<file path="config.mk">
export PLATFORM = asap7
export DESIGN_NAME = wb_vmon_msg_arbiter
export DESIGN_NICKNAME = d
export VERILOG_FILES = /design/src/rtl/wb_vmon_msg_arbiter.sv
export SDC_FILE = /design/constraint.sdc
export NUM_CORES = 1
export LEC_CHECK = 0
export BUFFER_PORTS_ARGS = -buffer_cell BUFx2_ASAP7_75t_R
export CORE_ASPECT_RATIO = 1.4
export CORE_MARGIN = 1
export CORE_UTILIZATION = 55
export CORNER = TC
export DETAILED_ROUTE_END_ITERATION = 10
export PLACE_DENSITY = 0.87
export SYNTH_ARGS = -nofsm -noshare
export SYNTH_HDL_FRONTEND = slang
export SYNTH_SLANG_ARGS = --single-unit
</file>
<file path="constraint.sdc">
# times in ps, capacitances in fF
create_clock -name clk_i -period 490 [get_ports clk_i]
set_input_delay 98 -clock clk_i [delete_from_list [all_inputs] [get_ports clk_i]]
set_output_delay 98 -clock clk_i [all_outputs]
set_load 2 [all_outputs]
</file>
<file path="src/rtl/wb_vmon_msg_arbiter.sv">
// Round-robin arbiter packing N byte streams into 32-bit Wishbone writes to one vmon monitor address.
// Latency: grant 1 cycle after valid seen in IDLE; write issued the cycle after the 4th or last byte.
// Backpressure: ready only to the owner while collecting or draining; bus stalls until ACK/ERR/timeout.
module wb_vmon_msg_arbiter #(
    parameter int                       N_REQ         = 4,
    parameter int                       WB_ADDR_WIDTH = 32,
    parameter int                       WB_DATA_WIDTH = 32,
    parameter logic [WB_ADDR_WIDTH-1:0] ADDRESS       = '0,
    parameter int                       TIMEOUT       = 64
) (
    input  logic                       clk_i,
    input  logic                       rst_i,
    input  logic [N_REQ-1:0]           req_valid,
    input  logic [8*N_REQ-1:0]         req_data,
    input  logic [N_REQ-1:0]           req_last,
    output logic [N_REQ-1:0]           req_ready,
    output logic [N_REQ-1:0]           grant_o,
    output logic [WB_ADDR_WIDTH-1:0]   ADR,
    output logic [WB_DATA_WIDTH-1:0]   DAT_W,
    output logic [WB_DATA_WIDTH/8-1:0] SEL,
    output logic                       CYC,
    output logic                       STB,
    output logic                       WE,
    input  logic                       ACK,
    input  logic                       ERR,
    output logic                       busy_o,
    output logic                       err_o
);
    localparam int IW = (N_REQ > 1) ? $clog2(N_REQ) : 1;
    localparam int TW = $clog2(TIMEOUT + 1);

    typedef enum logic [2:0] {S_IDLE, S_COLLECT, S_WRITE, S_WRITE2, S_DRAIN} state_t;

    state_t                   r_state, w_state_nxt;
    logic [IW-1:0]            r_rr, r_gidx, w_pick, w_rr_nxt;
    logic [N_REQ-1:0]         r_grant;
    logic [2:0]               r_cnt;
    logic [WB_DATA_WIDTH-1:0] r_data;
    logic                     r_done, r_err;
    logic [TW-1:0]            r_tmo;
    logic                     w_any, w_vld, w_lst, w_acc, w_tmo, w_fail;
    logic [7:0]               w_byte;
    int                       w_sum;

    // First valid requester at or after the rr pointer; descending scan lets the nearest win.
    always_comb begin
        w_any  = 1'b0;
        w_pick = '0;
        w_sum  = 0;
        for (int k = N_REQ - 1; k >= 0; k--) begin
            w_sum = int'(r_rr) + k;
            if (w_sum >= N_REQ) w_sum = w_sum - N_REQ;
            if (req_valid[w_sum[IW-1:0]]) begin
                w_any  = 1'b1;
                w_pick = w_sum[IW-1:0];
            end
        end
    end

    assign w_rr_nxt = (w_pick == IW'(N_REQ - 1)) ? '0 : w_pick + 1'b1;
    assign w_vld    = req_valid[r_gidx];
    assign w_lst    = req_last[r_gidx];
    assign w_byte   = req_data[{r_gidx, 3'b000} +: 8];
    assign w_acc    = (r_state == S_COLLECT) && (r_cnt < 3'd4) && w_vld;
    assign w_tmo    = (r_tmo == TW'(TIMEOUT - 1));
    assign w_fail   = ERR || w_tmo;

    always_comb begin
        w_state_nxt = r_state;
        req_ready   = '0;
        CYC         = 1'b0;
        SEL         = '0;
        case (r_state)
            S_IDLE: begin
                if (w_any) w_state_nxt = S_COLLECT;
            end
            S_COLLECT: begin
                req_ready[r_gidx] = (r_cnt < 3'd4);
                if (w_acc && (w_lst || r_cnt == 3'd3)) w_state_nxt = S_WRITE;
            end
            S_WRITE: begin
                CYC = 1'b1;
                case (r_cnt)
                    3'd1:       SEL = 4'b0001;
                    3'd2, 3'd3: SEL = 4'b0011;
                    default:    SEL = 4'b1111;
                endcase
                if (w_fail)             w_state_nxt = r_done ? S_IDLE : S_DRAIN;
                else if (ACK) begin
                    if (r_cnt == 3'd3)  w_state_nxt = S_WRITE2;
                    else                w_state_nxt = r_done ? S_IDLE : S_COLLECT;
                end
            end
            S_WRITE2: begin
                CYC = 1'b1;
                SEL = 4'b0100;
                if (w_fail)   w_state_nxt = r_done ? S_IDLE : S_DRAIN;
                else if (ACK) w_state_nxt = r_done ? S_IDLE : S_COLLECT;
            end
            S_DRAIN: begin
                req_ready[r_gidx] = 1'b1;
                if (w_vld && w_lst) w_state_nxt = S_IDLE;
            end
            default: w_state_nxt = S_IDLE;
        endcase
    end

    always_ff @(posedge clk_i) begin
        if (rst_i) begin
            r_state <= S_IDLE;
            r_rr    <= '0;
            r_gidx  <= '0;
            r_grant <= '0;
            r_cnt   <= '0;
            r_data  <= '0;
            r_done  <= 1'b0;
            r_tmo   <= '0;
            r_err   <= 1'b0;
        end else begin
            r_state <= w_state_nxt;
            r_tmo   <= '0;
            if (r_state != S_IDLE && w_state_nxt == S_IDLE) r_grant <= '0;
            case (r_state)
                S_IDLE: begin
                    if (w_any) begin
                        r_gidx  <= w_pick;
                        r_grant <= N_REQ'(1) << w_pick;
                        r_rr    <= w_rr_nxt;
                        r_cnt   <= '0;
                        r_data  <= '0;
                        r_done  <= 1'b0;
                    end
                end
                S_COLLECT: begin
                    if (w_acc) begin
                        r_data[{r_cnt[1:0], 3'b000} +: 8] <= w_byte;
                        r_cnt <= r_cnt + 3'd1;
                        if (w_lst) r_done <= 1'b1;
                    end
                end
                S_WRITE, S_WRITE2: begin
                    if (w_fail) r_err <= 1'b1;
                    if (w_state_nxt == r_state) r_tmo <= r_tmo + 1'b1;
                    // Buffer survives only the split 3-byte write, whose lane 2 is still pending.
                    if (w_state_nxt != r_state && w_state_nxt != S_WRITE2) begin
                        r_cnt  <= '0;
                        r_data <= '0;
                    end
                end
                default: ;
            endcase
        end
    end

    assign grant_o = r_grant;
    assign ADR     = CYC ? ADDRESS : '0;
    assign STB     = CYC;
    assign WE      = CYC;
    assign DAT_W   = r_data;
    assign busy_o  = (r_state != S_IDLE);
    assign err_o   = r_err;
endmodule

</file>
==> results of run 1 <==
registers in the layout, indices dropped and copies added (netlist names):
register,count
DAT_W,32
err_o,1
grant_o,4
r_cnt,3
r_done,1
r_gidx,2
r_rr,2
r_state,3
r_tmo,7
cells by family (layout without fill, tap and decap cells):
group	Yosys count	after routing	share of synthesized area (%)
compound gates	97	97	27.4
xor+xnor	4	4	1.43
buf+inv	132	180	16.8
flops	55	55	35.8
other cells	1	32	0.0976
simple gates	89	89	18.4
layer usage:
layer	vias to the layer above	global-route usage [%]	part of all wire, %
M1	1350	-	-
M5	2	3.96	6.9
M2	1694	16.0	30
M7	-	0	0
M4	83	3.08	11
M6	0	0	0
M3	235	19.9	52
final cells by class:
type                    instances  area (µm²)  area share, %
clock inverters                 3       0.292          0.563
clock buffers                   5       0.365          0.703
repair buffers                 93        6.79           13.1
multi-input cells             190        21.2           40.9
well taps                      78        2.27           4.39
inverters                      79        3.46           6.67
flip-flops and latches         55        16.0           31.0
tie cells                      32        1.40           2.70
worst max-delay path: stages, from the launching register on:
cell and delay, ps:
DFFHQNx1 94, INVx1 50, OA211x2 60, OA31x2 29, OR4x1 65, OAI21x1 67, OAI22x1 24
layout by cell type, fill, tap and decap left out, types with 3 or more instances in the layout:
cell       n
DFFHQNx1  55
BUFx2     97
INVx1     79
XOR2x2     3
OAI22x1   33
NAND2x1   27
OR3x1     11
AND2x2    13
OA21x2     9
AND3x1    13
NOR2x1     6
OAI21x1    8
AND4x1     3
OA211x2   23
TIELOx1   32
OR2x2      5
AO221x1    3
AO32x1     7
AO21x1     8
per-stage QoR:
| step | instance area, µm² | setup slack (ps) | std cells | total power [µW] | utilization [%] |
|---|---|---|---|---|---|
| floorplan | 46.2 | 173 | 409 | 256 | - |
| global placement | 51.2 | 114 | 527 | 268 | 64.3 |
| detailed placement | 51.2 | 104 | 527 | 269 | 64.3 |
| CTS | 51.8 | 95.8 | 535 | 323 | 65.1 |
| global route | 51.8 | 81.4 | 535 | 332 | 65.1 |
| finish | 51.8 | 97.6 | 535 | 323 | 65.1 |
power by group through the flow:
| stage | Sequential, µW | Combinational (µW) | Clock [µW] |
|---|---|---|---|
| floorplan | 154 | 102 | 0 |
| global placement | 158 | 109 | 0 |
| detailed placement | 159 | 111 | 0 |
| CTS | 152 | 111 | 59.8 |
| global route | 153 | 116 | 63.2 |
| finish | 152 | 111 | 59.4 |
worst paths after layout:
kind	startpoint	end	cells after the start
setup / recovery	r_gidx[1]	DAT_W[23]	6
hold / removal	DAT_W[10]	DAT_W[10]	1
setup reg to reg	r_gidx[1]	DAT_W[23]	6
hold reg to reg	DAT_W[10]	DAT_W[10]	1
==> flow_summary_export.csv, run 1 <==
group,metric,value,unit
final_layout,final_nets,500,
logic_synthesis,synth.most_common_cell,"INVx1",
final_layout,syn2layout_area_growth,15.6,%
logic_synthesis,ys_async_sr_fraction,0,%
sta,max_freq,2.55,GHz
detailed_routing,routed_wl,903,µm
logic_synthesis,yosysTopAreaCellShare,35.8,%
clock_network,h-tree-depth,2,
die,core_region_area,79.6,µm²
die,start_util,56.3,%
setup_path,end_kind,"flop",
sta,rsz0062_at_grt,"false",
power_and_ir_drop,leakage,0.0429,µW
clock_network,cts_hold_buf,0,
logic_synthesis,synth-seq-cells,55,
logic_synthesis,yosys_warnings,1,
detailed_routing,wl_m3,472,µm
logic_synthesis,seq_area_frac_synth,35.8,%
grt,grt_pass1_vias,3295,
setup_path,rrSetupSlack,98,ps
power_and_ir_drop,sw_frac_of_total,36.5,%
sta,min_period,392,ps
logic_synthesis,synth_area_leaders,"DFFHQNx1, OAI22x1, INVx1, BUFx2, OA211x2",
placement,place.gp.congestion,0.551,
detailed_routing,dr_wl_m4,95,µm
logic_synthesis,synth_top_area_cell,"DFFHQNx1",
clock_network,clk_latency,61,ps
setup_path,startpoint_type,"flop",
final_layout,drive_gt1_share,35.7,%
grt,grt_pass1_wl,1420,µm
clock_network,cts-root-buf,"BUFx2",
status,status,"finished clean",
clock_network,cts.clk_slew.worst_paths,51,ps
run,cap_viol_max_count,0,
power_and_ir_drop,p_int,205,µW
sta,drv_slew,0,
detailed_routing,routed-via-count,3364,
logic_synthesis,syn-instance-count,378,
grt,grt_max_degree,37,
power_and_ir_drop,comb_power_share,34.4,%
hold_path,hold_path_class,"flop to flop",
clock_network,cts-buffers-inserted,5,
detailed_routing,drc,0,
placement,port_buffers,92,
power_and_ir_drop,p_sw,118,µW
detailed_routing,detail_route.first_pass.iterations,4,
sta,skew,6.70,ps
clock_network,cts_buffer_depth,2,
die,fp-row-count,39,
sta,whs,51.8,ps
sta,hold_viol_final,0,
power_and_ir_drop,power_density,6230,nW/µm²
logic_synthesis,synthFlopType,"DFFHQNx1",
detailed_routing,wl_m2,273,µm
setup_path,path_max_fanout,14,
logic_synthesis,netlist_area,44.8,µm²
logic_synthesis,synth_commonest_cells,"INVx1, DFFHQNx1, BUFx2, OAI22x1, NAND2x1",
power_and_ir_drop,peakVddDrop,1.81,mV
detailed_routing,detail_route.wl_per_cell,1.69,µm
die,die_x,9.63,µm
placement,hpwl,747,µm
setup_path,worstPathRequired,549,ps
power_and_ir_drop,power_frac_seq,47.2,%
final_layout,fillers,450,
sta,setup_viol,0,
clock_network,post-cts-setup-buffers,0,
detailed_routing,drt_iter0_markers,71,
final_layout,antenna-diode-count,0,
die,die_y,12.7,µm
clock_network,ctsResizeCount,0,
detailed_routing,ant_nets,0,
clock_network,cts_sinks,55,
clock_network,cts_tree,"done",
grt,grt_overflow,0,
grt,track_usage,8.89,%
sta,slew_headroom,57.9,%
setup_path,crit_type,"flop to flop",
power_and_ir_drop,p_clk_share,18.4,%
setup_path,arrival,451,ps
sta,worst-slew-pin-transition,135,ps
die,die-area,122,µm²
die,ios,125,
logic_synthesis,synth_area_per_cell,0.119,µm²
detailed_routing,via_per_inst,6.29,
sta,period_share,80.1,%
logic_synthesis,synth_cell_type_count,35,
sta,setup-tns-final,0,ps
Note: power is estimated with default switching activity, not from simulation.
==> run 2: changes to the inputs <==
--- a/config.mk
+++ b/config.mk
@@ -5,13 +5,14 @@
 export SDC_FILE = /design/constraint.sdc
 export NUM_CORES = 1
 export LEC_CHECK = 0
+export ABC_AREA = 1
 export BUFFER_PORTS_ARGS = -buffer_cell BUFx2_ASAP7_75t_R
 export CORE_ASPECT_RATIO = 1.4
 export CORE_MARGIN = 1
-export CORE_UTILIZATION = 55
+export CORE_UTILIZATION = 49
 export CORNER = TC
 export DETAILED_ROUTE_END_ITERATION = 10
-export PLACE_DENSITY = 0.87
+export PLACE_DENSITY = 0.79
 export SYNTH_ARGS = -nofsm -noshare
 export SYNTH_HDL_FRONTEND = slang
 export SYNTH_SLANG_ARGS = --single-unit
==> constraint.sdc (replaced) <==
# times in ps, capacitances in fF
create_clock -name clk_i -period 347 [get_ports clk_i]
set_input_delay 69.4 -clock clk_i [delete_from_list [all_inputs] [get_ports clk_i]]
set_output_delay 69.4 -clock clk_i [all_outputs]
set_load 2 [all_outputs]
==> flow_summary_export.csv, run 2 <==
group,metric,value,unit
setup_path,crit_path_start,"r_state[1]",
grt,grt_max_degree,39,
logic_synthesis,synth_cell_type_count,29,
status,status,"finished clean",
logic_synthesis,synthFlopType,"DFFHQNx1",
logic_synthesis,synth_top_area_cell,"DFFHQNx1",
final_layout,largest_reg_flops,32,
sta,rsz0062_at_grt,"false",
final_layout,seq_area,16.1,µm²
die,start_util,50.1,%
setup_path,critPathSlowestCell,"DFFHQNx2",
setup_path,worstPathRequired,278,ps
detailed_routing,detail_route.first_pass.iterations,4,
power_and_ir_drop,power_density,13700,nW/µm²
sta,setup-tns-final,0,ps
sta,setup_viol,0,
die,die_x,11.0,µm
final_layout,antenna-diode-count,0,
logic_synthesis,ys_async_sr_fraction,0,%
setup_path,cpPeakStageDelay,69,ps
final_layout,final_nets,614,
clock_network,cts_tree,"done",
final_layout,syn2layout_area_growth,15.9,%
sta,hold_viol_final,0,
final_layout,multi_input_area,32.4,µm²
clock_network,cts_hold_buf,0,
die,core_region_area,112,µm²
detailed_routing,wl_m3,604,µm
logic_synthesis,synth.most_common_cell,"NAND2x1",
logic_synthesis,synth_area_leaders,"DFFHQNx1, OAI21x1, NAND2x1, AOI21x1, BUFx2",
logic_synthesis,syn-instance-count,483,
sta,drv_slew,0,
setup_path,end_kind,"output port",
detailed_routing,dr_wl_m4,70,µm
setup_path,crit_type,"flop to output port",
sta,max_freq,2.97,GHz
hold_path,hp-start,"DAT_W[26]",
grt,grt_overflow,0,
die,die_y,14.7,µm
grt,grt_pass1_vias,3922,
sta,slew_headroom,44.5,%
final_layout,fillers,630,
clock_network,cts-buffers-inserted,5,
setup_path,path_max_fanout,4,
power_and_ir_drop,peakVddDrop,3.97,mV
detailed_routing,routed-via-count,3948,
detailed_routing,wl_m2,331,µm
clock_network,clk_latency,61,ps
detailed_routing,drc,0,
die,fp-row-count,46,
clock_network,cts_sinks,55,
clock_network,h-tree-depth,2,
hold_path,hold_path_class,"flop to flop",
clock_network,cts.clk_slew.worst_paths,32,ps
logic_synthesis,synth-seq-cells,55,
setup_path,arrival,268,ps
power_and_ir_drop,leakage,0.0553,µW
sta,skew,4.93,ps
logic_synthesis,synth_area_per_cell,0.116,µm²
sta,worst-slew-pin-transition,177,ps
logic_synthesis,netlist_area,56.1,µm²
die,die-area,162,µm²
detailed_routing,detail_route.wl_per_cell,1.66,µm
clock_network,cts-root-buf,"BUFx4",
logic_synthesis,seq_area_frac_synth,28.6,%
setup_path,critical_path.cell_chain,"BUFx3 -> AND3x1 -> INVx1 -> NAND2x1 -> AND2x2 -> BUFx2",
logic_synthesis,yosysTopAreaCellShare,28.6,%
final_layout,final_cell_mix,"BUFx2, NAND2x1, INVx1",
run,cap_viol_max_count,0,
detailed_routing,routed_wl,1100,µm
final_layout,drive_gt1_share,31.0,%
clock_network,cts_buffer_depth,2,
final_layout,final_common_cell,"BUFx2",
detailed_routing,ant_nets,0,
setup_path,rr_startpoint,"r_rr[0]",
die,ios,125,
grt,track_usage,8.36,%
placement,hpwl,925,µm
placement,place.gp.congestion,0.575,
setup_path,startpoint_type,"flop",
logic_synthesis,yosys_warnings,1,
logic_synthesis,synth_commonest_cells,"NAND2x1, INVx1, DFFHQNx1, BUFx2, OAI21x1",
power_and_ir_drop,p_total,893,µW
placement,port_buffers,92,
detailed_routing,drt_iter0_markers,103,
grt,grt_pass1_wl,1750,µm
sta,min_period,337,ps
detailed_routing,via_per_inst,5.95,
sta,period_share,97.1,%
run 2: cell types whose count changed after synthesis, moves of 8 or more:
cell     previous run  this run
AOI21x1             1        47
OAI21x1             8        50
NAND2x1            27        64
NOR2x1              6        42
OAI22x1            33         0
OA211x2            23         0
INVx1              79        63
AND2x2             13        25
OR3x1              11         1
NAND3x1             0         9
AND3x1             13         5
AO22x1              0         8
run 2: final timing paths:
check | endpoint | slack, ps | cells after the start
max | req_ready[2] | 10 | 6
min | DAT_W[26] | 51 | 1
max reg2reg | DAT_W[22] | 17 | 10
min reg2reg | DAT_W[26] | 51 | 1
run 2: layer usage:
| layer | part of all wire (%) | GRT usage [%] | vias up |
|---|---|---|---|
| M7 | 0 | 0 | - |
| M6 | 0 | 0 | 0 |
| M5 | 8.6 | 4.28 | 0 |
| M4 | 6.4 | 2.46 | 99 |
| M3 | 55 | 19.2 | 208 |
| M2 | 30 | 14.4 | 2001 |
| M1 | - | - | 1640 |
run 2: logic make-up (layout without fill, tap and decap cells):
| kind of cell | Yosys count | count (layout) | share of synthesized area, % |
|---|---|---|---|
| simple gates | 161 | 161 | 27.8 |
| compound gates | 133 | 133 | 27.9 |
| buf+inv | 126 | 183 | 13.7 |
| flops | 55 | 55 | 28.6 |
| xor+xnor | 7 | 7 | 2.00 |
| other cells | 1 | 32 | 0.0779 |
run 2: stage by stage:
step	std cells	worst slack, ps	util [%]	cell area, µm²	hold WS [ps]
floorplan	514	58.6	-	57.5	50.4
global placement	649	26.0	56.3	63.1	52.2
detailed placement	649	23.8	56.3	63.1	52.4
CTS	659	4.79	57.7	64.6	51.7
global route	663	0.939	58.1	65.1	53.5
finish	663	9.98	58.1	65.1	51.5
run 2: power breakdown:
part / leakage, µW / switching [µW] / internal [µW] / total, µW
combinational: 0.0415 / 334 / 182 / 515
sequential: 0.0123 / 24.7 / 229 / 253
clock: 0.00153 / 65.7 / 58.4 / 124
total: 0.0553 / 424 / 469 / 893
run 2: final cells by class:
type                            instances  share of cell area (%)
Multi-Input combinational cell        301                    49.7
Sequential cell                        55                    24.7
Timing Repair Buffer                  107                    12.5
Inverter                               68                    4.71
Tap cell                               92                    4.12
Tie cell                               32                    2.15
Clock buffer                            6                    1.46
Clock inverter                          2                   0.605
run 2: repair_timing:
item                                    4_1_cts  5_1_grt
resized for setup                             2        1
pin swaps                                     1        0
setup buffers                                 2        4
endpoints found under the setup margin        4        4
run 2: critical path, delay by kind of cell (launching register included):
kind / cells / cell delay (ps)
and+or+nand+nor: 3 / 76
DFF: 1 / 69
buffers and inverters: 3 / 61
==> run 3: changes to the inputs <==
--- a/config.mk
+++ b/config.mk
@@ -5,14 +5,13 @@
 export SDC_FILE = /design/constraint.sdc
 export NUM_CORES = 1
 export LEC_CHECK = 0
-export ABC_AREA = 1
 export BUFFER_PORTS_ARGS = -buffer_cell BUFx2_ASAP7_75t_R
 export CORE_ASPECT_RATIO = 1.4
 export CORE_MARGIN = 1
-export CORE_UTILIZATION = 49
+export CORE_UTILIZATION = 46
 export CORNER = TC
 export DETAILED_ROUTE_END_ITERATION = 10
-export PLACE_DENSITY = 0.79
+export PLACE_DENSITY = 0.78
 export SYNTH_ARGS = -nofsm -noshare
 export SYNTH_HDL_FRONTEND = slang
 export SYNTH_SLANG_ARGS = --single-unit
==> flow_summary_export.csv, run 3 (synthesis gave the netlist of run 1 again) <==
group,metric,value,unit
status,status,"finished clean",
placement,dp_cells,544,
clock_network,cts_buffer_depth,2,
clock_network,cts-buffers-inserted,5,
clock_network,cts-root-buf,"BUFx4",
sta,slew_headroom,70.0,%
final_layout,drive_gt1_share,38.1,%
sta,period_share,97.4,%
die,die_y,13.7,µm
run,cap_viol_max_count,0,
setup_path,crit-reg2reg-capture,"DAT_W[5]",
detailed_routing,routed-via-count,3354,
power_and_ir_drop,peakVddDrop,2.98,mV
setup_path,arrival,393,ps
die,die_x,10.3,µm
power_and_ir_drop,sw_frac_of_total,33.4,%
die,fp-row-count,42,
final_layout,fillers,505,
sta,min_period,338,ps
detailed_routing,detail_route.first_pass.iterations,4,
die,die-area,141,µm²
detailed_routing,routed_wl,909,µm
final_layout,stdcell_count,554,
sta,postLayoutSetupSlackWorst,8.87,ps
die,start_util,47.5,%
clock_network,clk_latency,61,ps
setup_path,reg2reg_depth,6,
grt,grt_pass1_wl,1480,µm
power_and_ir_drop,power_frac_seq,42.6,%
grt,grt_overflow,0,
grt,grt_pass1_vias,3396,
detailed_routing,detail_route.wl_per_cell,1.64,µm
sta,rsz0062_at_grt,"false",
final_layout,largest_reg_flops,32,
hold_path,hold_path_class,"input pin to flop",
grt,track_usage,7.80,%
setup_path,worstPathRequired,401,ps
power_and_ir_drop,comb_power_share,32.8,%
setup_path,crit_type,"flop to flop",
clock_network,cts_sinks,55,
detailed_routing,ant_nets,0,
setup_path,path_max_fanout,8,
sta,max_freq,2.96,GHz
sta,hold_viol_final,0,
setup_path,startpoint_type,"flop",
detailed_routing,drc,0,
final_layout,final_cell_mix,"BUFx2, INVx1, DFFHQNx1",
final_layout,utilization,57.4,%
detailed_routing,via_per_inst,6.05,
placement,place.gp.congestion,0.539,
final_layout,final_common_cell,"BUFx2",
die,ios,125,
grt,grt_max_degree,36,
sta,worst-slew-pin-transition,95.9,ps
sta,drv_slew,0,
power_and_ir_drop,leakage,0.0461,µW
clock_network,h-tree-depth,2,
sta,whs,43.9,ps
setup_path,rrSetupSlack,9,ps
clock_network,cts_tree,"done",
power_and_ir_drop,p_sw,168,µW
detailed_routing,drt_iter0_markers,46,
clock_network,cts.clk_slew.worst_paths,33,ps
placement,hpwl,756,µm
placement,place_ws,14.7,ps
final_layout,final_nets,513,
power_and_ir_drop,p_clk_share,24.7,%
final_layout,antenna-diode-count,0,
sta,skew,5.49,ps
power_and_ir_drop,power_density,9300,nW/µm²
final_layout,syn2layout_area_growth,20.8,%
setup_path,rr_startpoint,"r_tmo[2]",
die,core_region_area,94.3,µm²
setup_path,crit_path_start,"r_tmo[2]",
placement,port_buffers,92,
setup_path,endpoint,"DAT_W[5]",
sta,setup_viol,0,
setup_path,end_kind,"flop",
power_and_ir_drop,p_int,335,µW
sta,setup-tns-final,0,ps
[run 3: cell types whose count changed in the layout (fill, tap and decap cells not counted), sizes merged, moves of 10 or more]
| cell | delta |
|---|---|
| OA211 | +23 |
| NAND2 | -44 |
| OAI21 | -42 |
| AOI21 | -46 |
| OR3 | +10 |
| INV | +10 |
| OAI22 | +33 |
| NOR2 | -39 |
| AND2 | -12 |
[run 3: area by class of cell]
cell class,count,area [µm²],share of cell area [%]
Multi-Input combinational cell,190,21.2,39.1
Sequential cell,55,16.1,29.7
Timing Repair Buffer,106,7.99,14.8
Inverter,79,3.46,6.38
Tap cell,84,2.45,4.52
Tie cell,32,1.40,2.58
Clock buffer,6,0.948,1.75
Clock inverter,2,0.642,1.18
[run 3: worst min path at each step]
stage	from	endpoint	slack, ps	cells past startpoint
floorplan	DAT_W[17]	DAT_W[17]	51	1
global placement	DAT_W[22]	DAT_W[22]	52	1
detailed placement	DAT_W[17]	DAT_W[17]	53	1
CTS	rst_i	r_cnt[2]	44	3
global route	rst_i	r_cnt[2]	44	3
finish	rst_i	r_gidx[0]	44	3
[run 3: critical path: stages (launching register included)]
cell and delay (ps):
DFFHQNx1 65, OR5x2 69, OA31x2 34, AND3x2 23, OR4x1 61, OAI21x1 55, OAI22x1 21
[run 3: per-stage QoR]
step	power (µW)	area (µm²)
2_1_floorplan	361	46.2
4_1_cts	505	54.0
5_1_grt	519	54.2
3_3_place_gp	384	52.3
3_5_place_dp	386	52.3
6_report	504	54.2
[run 3: what timing repair did]
action	in CTS	in global routing
endpoints found under the setup margin	4	12
gates resized for setup	4	3
pin swaps	0	1
setup buffers	1	1
hold buffers	0	0
cloned	0	0
[run 3: metal layers]
layer  up-vias  routed length, µm  global-route usage, %
M1        1376                  -                      -
M2        1701                315                   15.2
M3         201                456                   16.5
M4          76                 71                   2.50
M5           0                 66                   3.68
M6           0                  0                      0
M7           -                  0                      0
[run 3: power groups by stage]
stage	combinational [µW]	sequential (µW)	clock, µW
3_3_place_gp	161	224	0
5_1_grt	173	215	131
2_1_floorplan	144	217	0
6_report	165	214	124
3_5_place_dp	162	224	0
4_1_cts	165	214	126
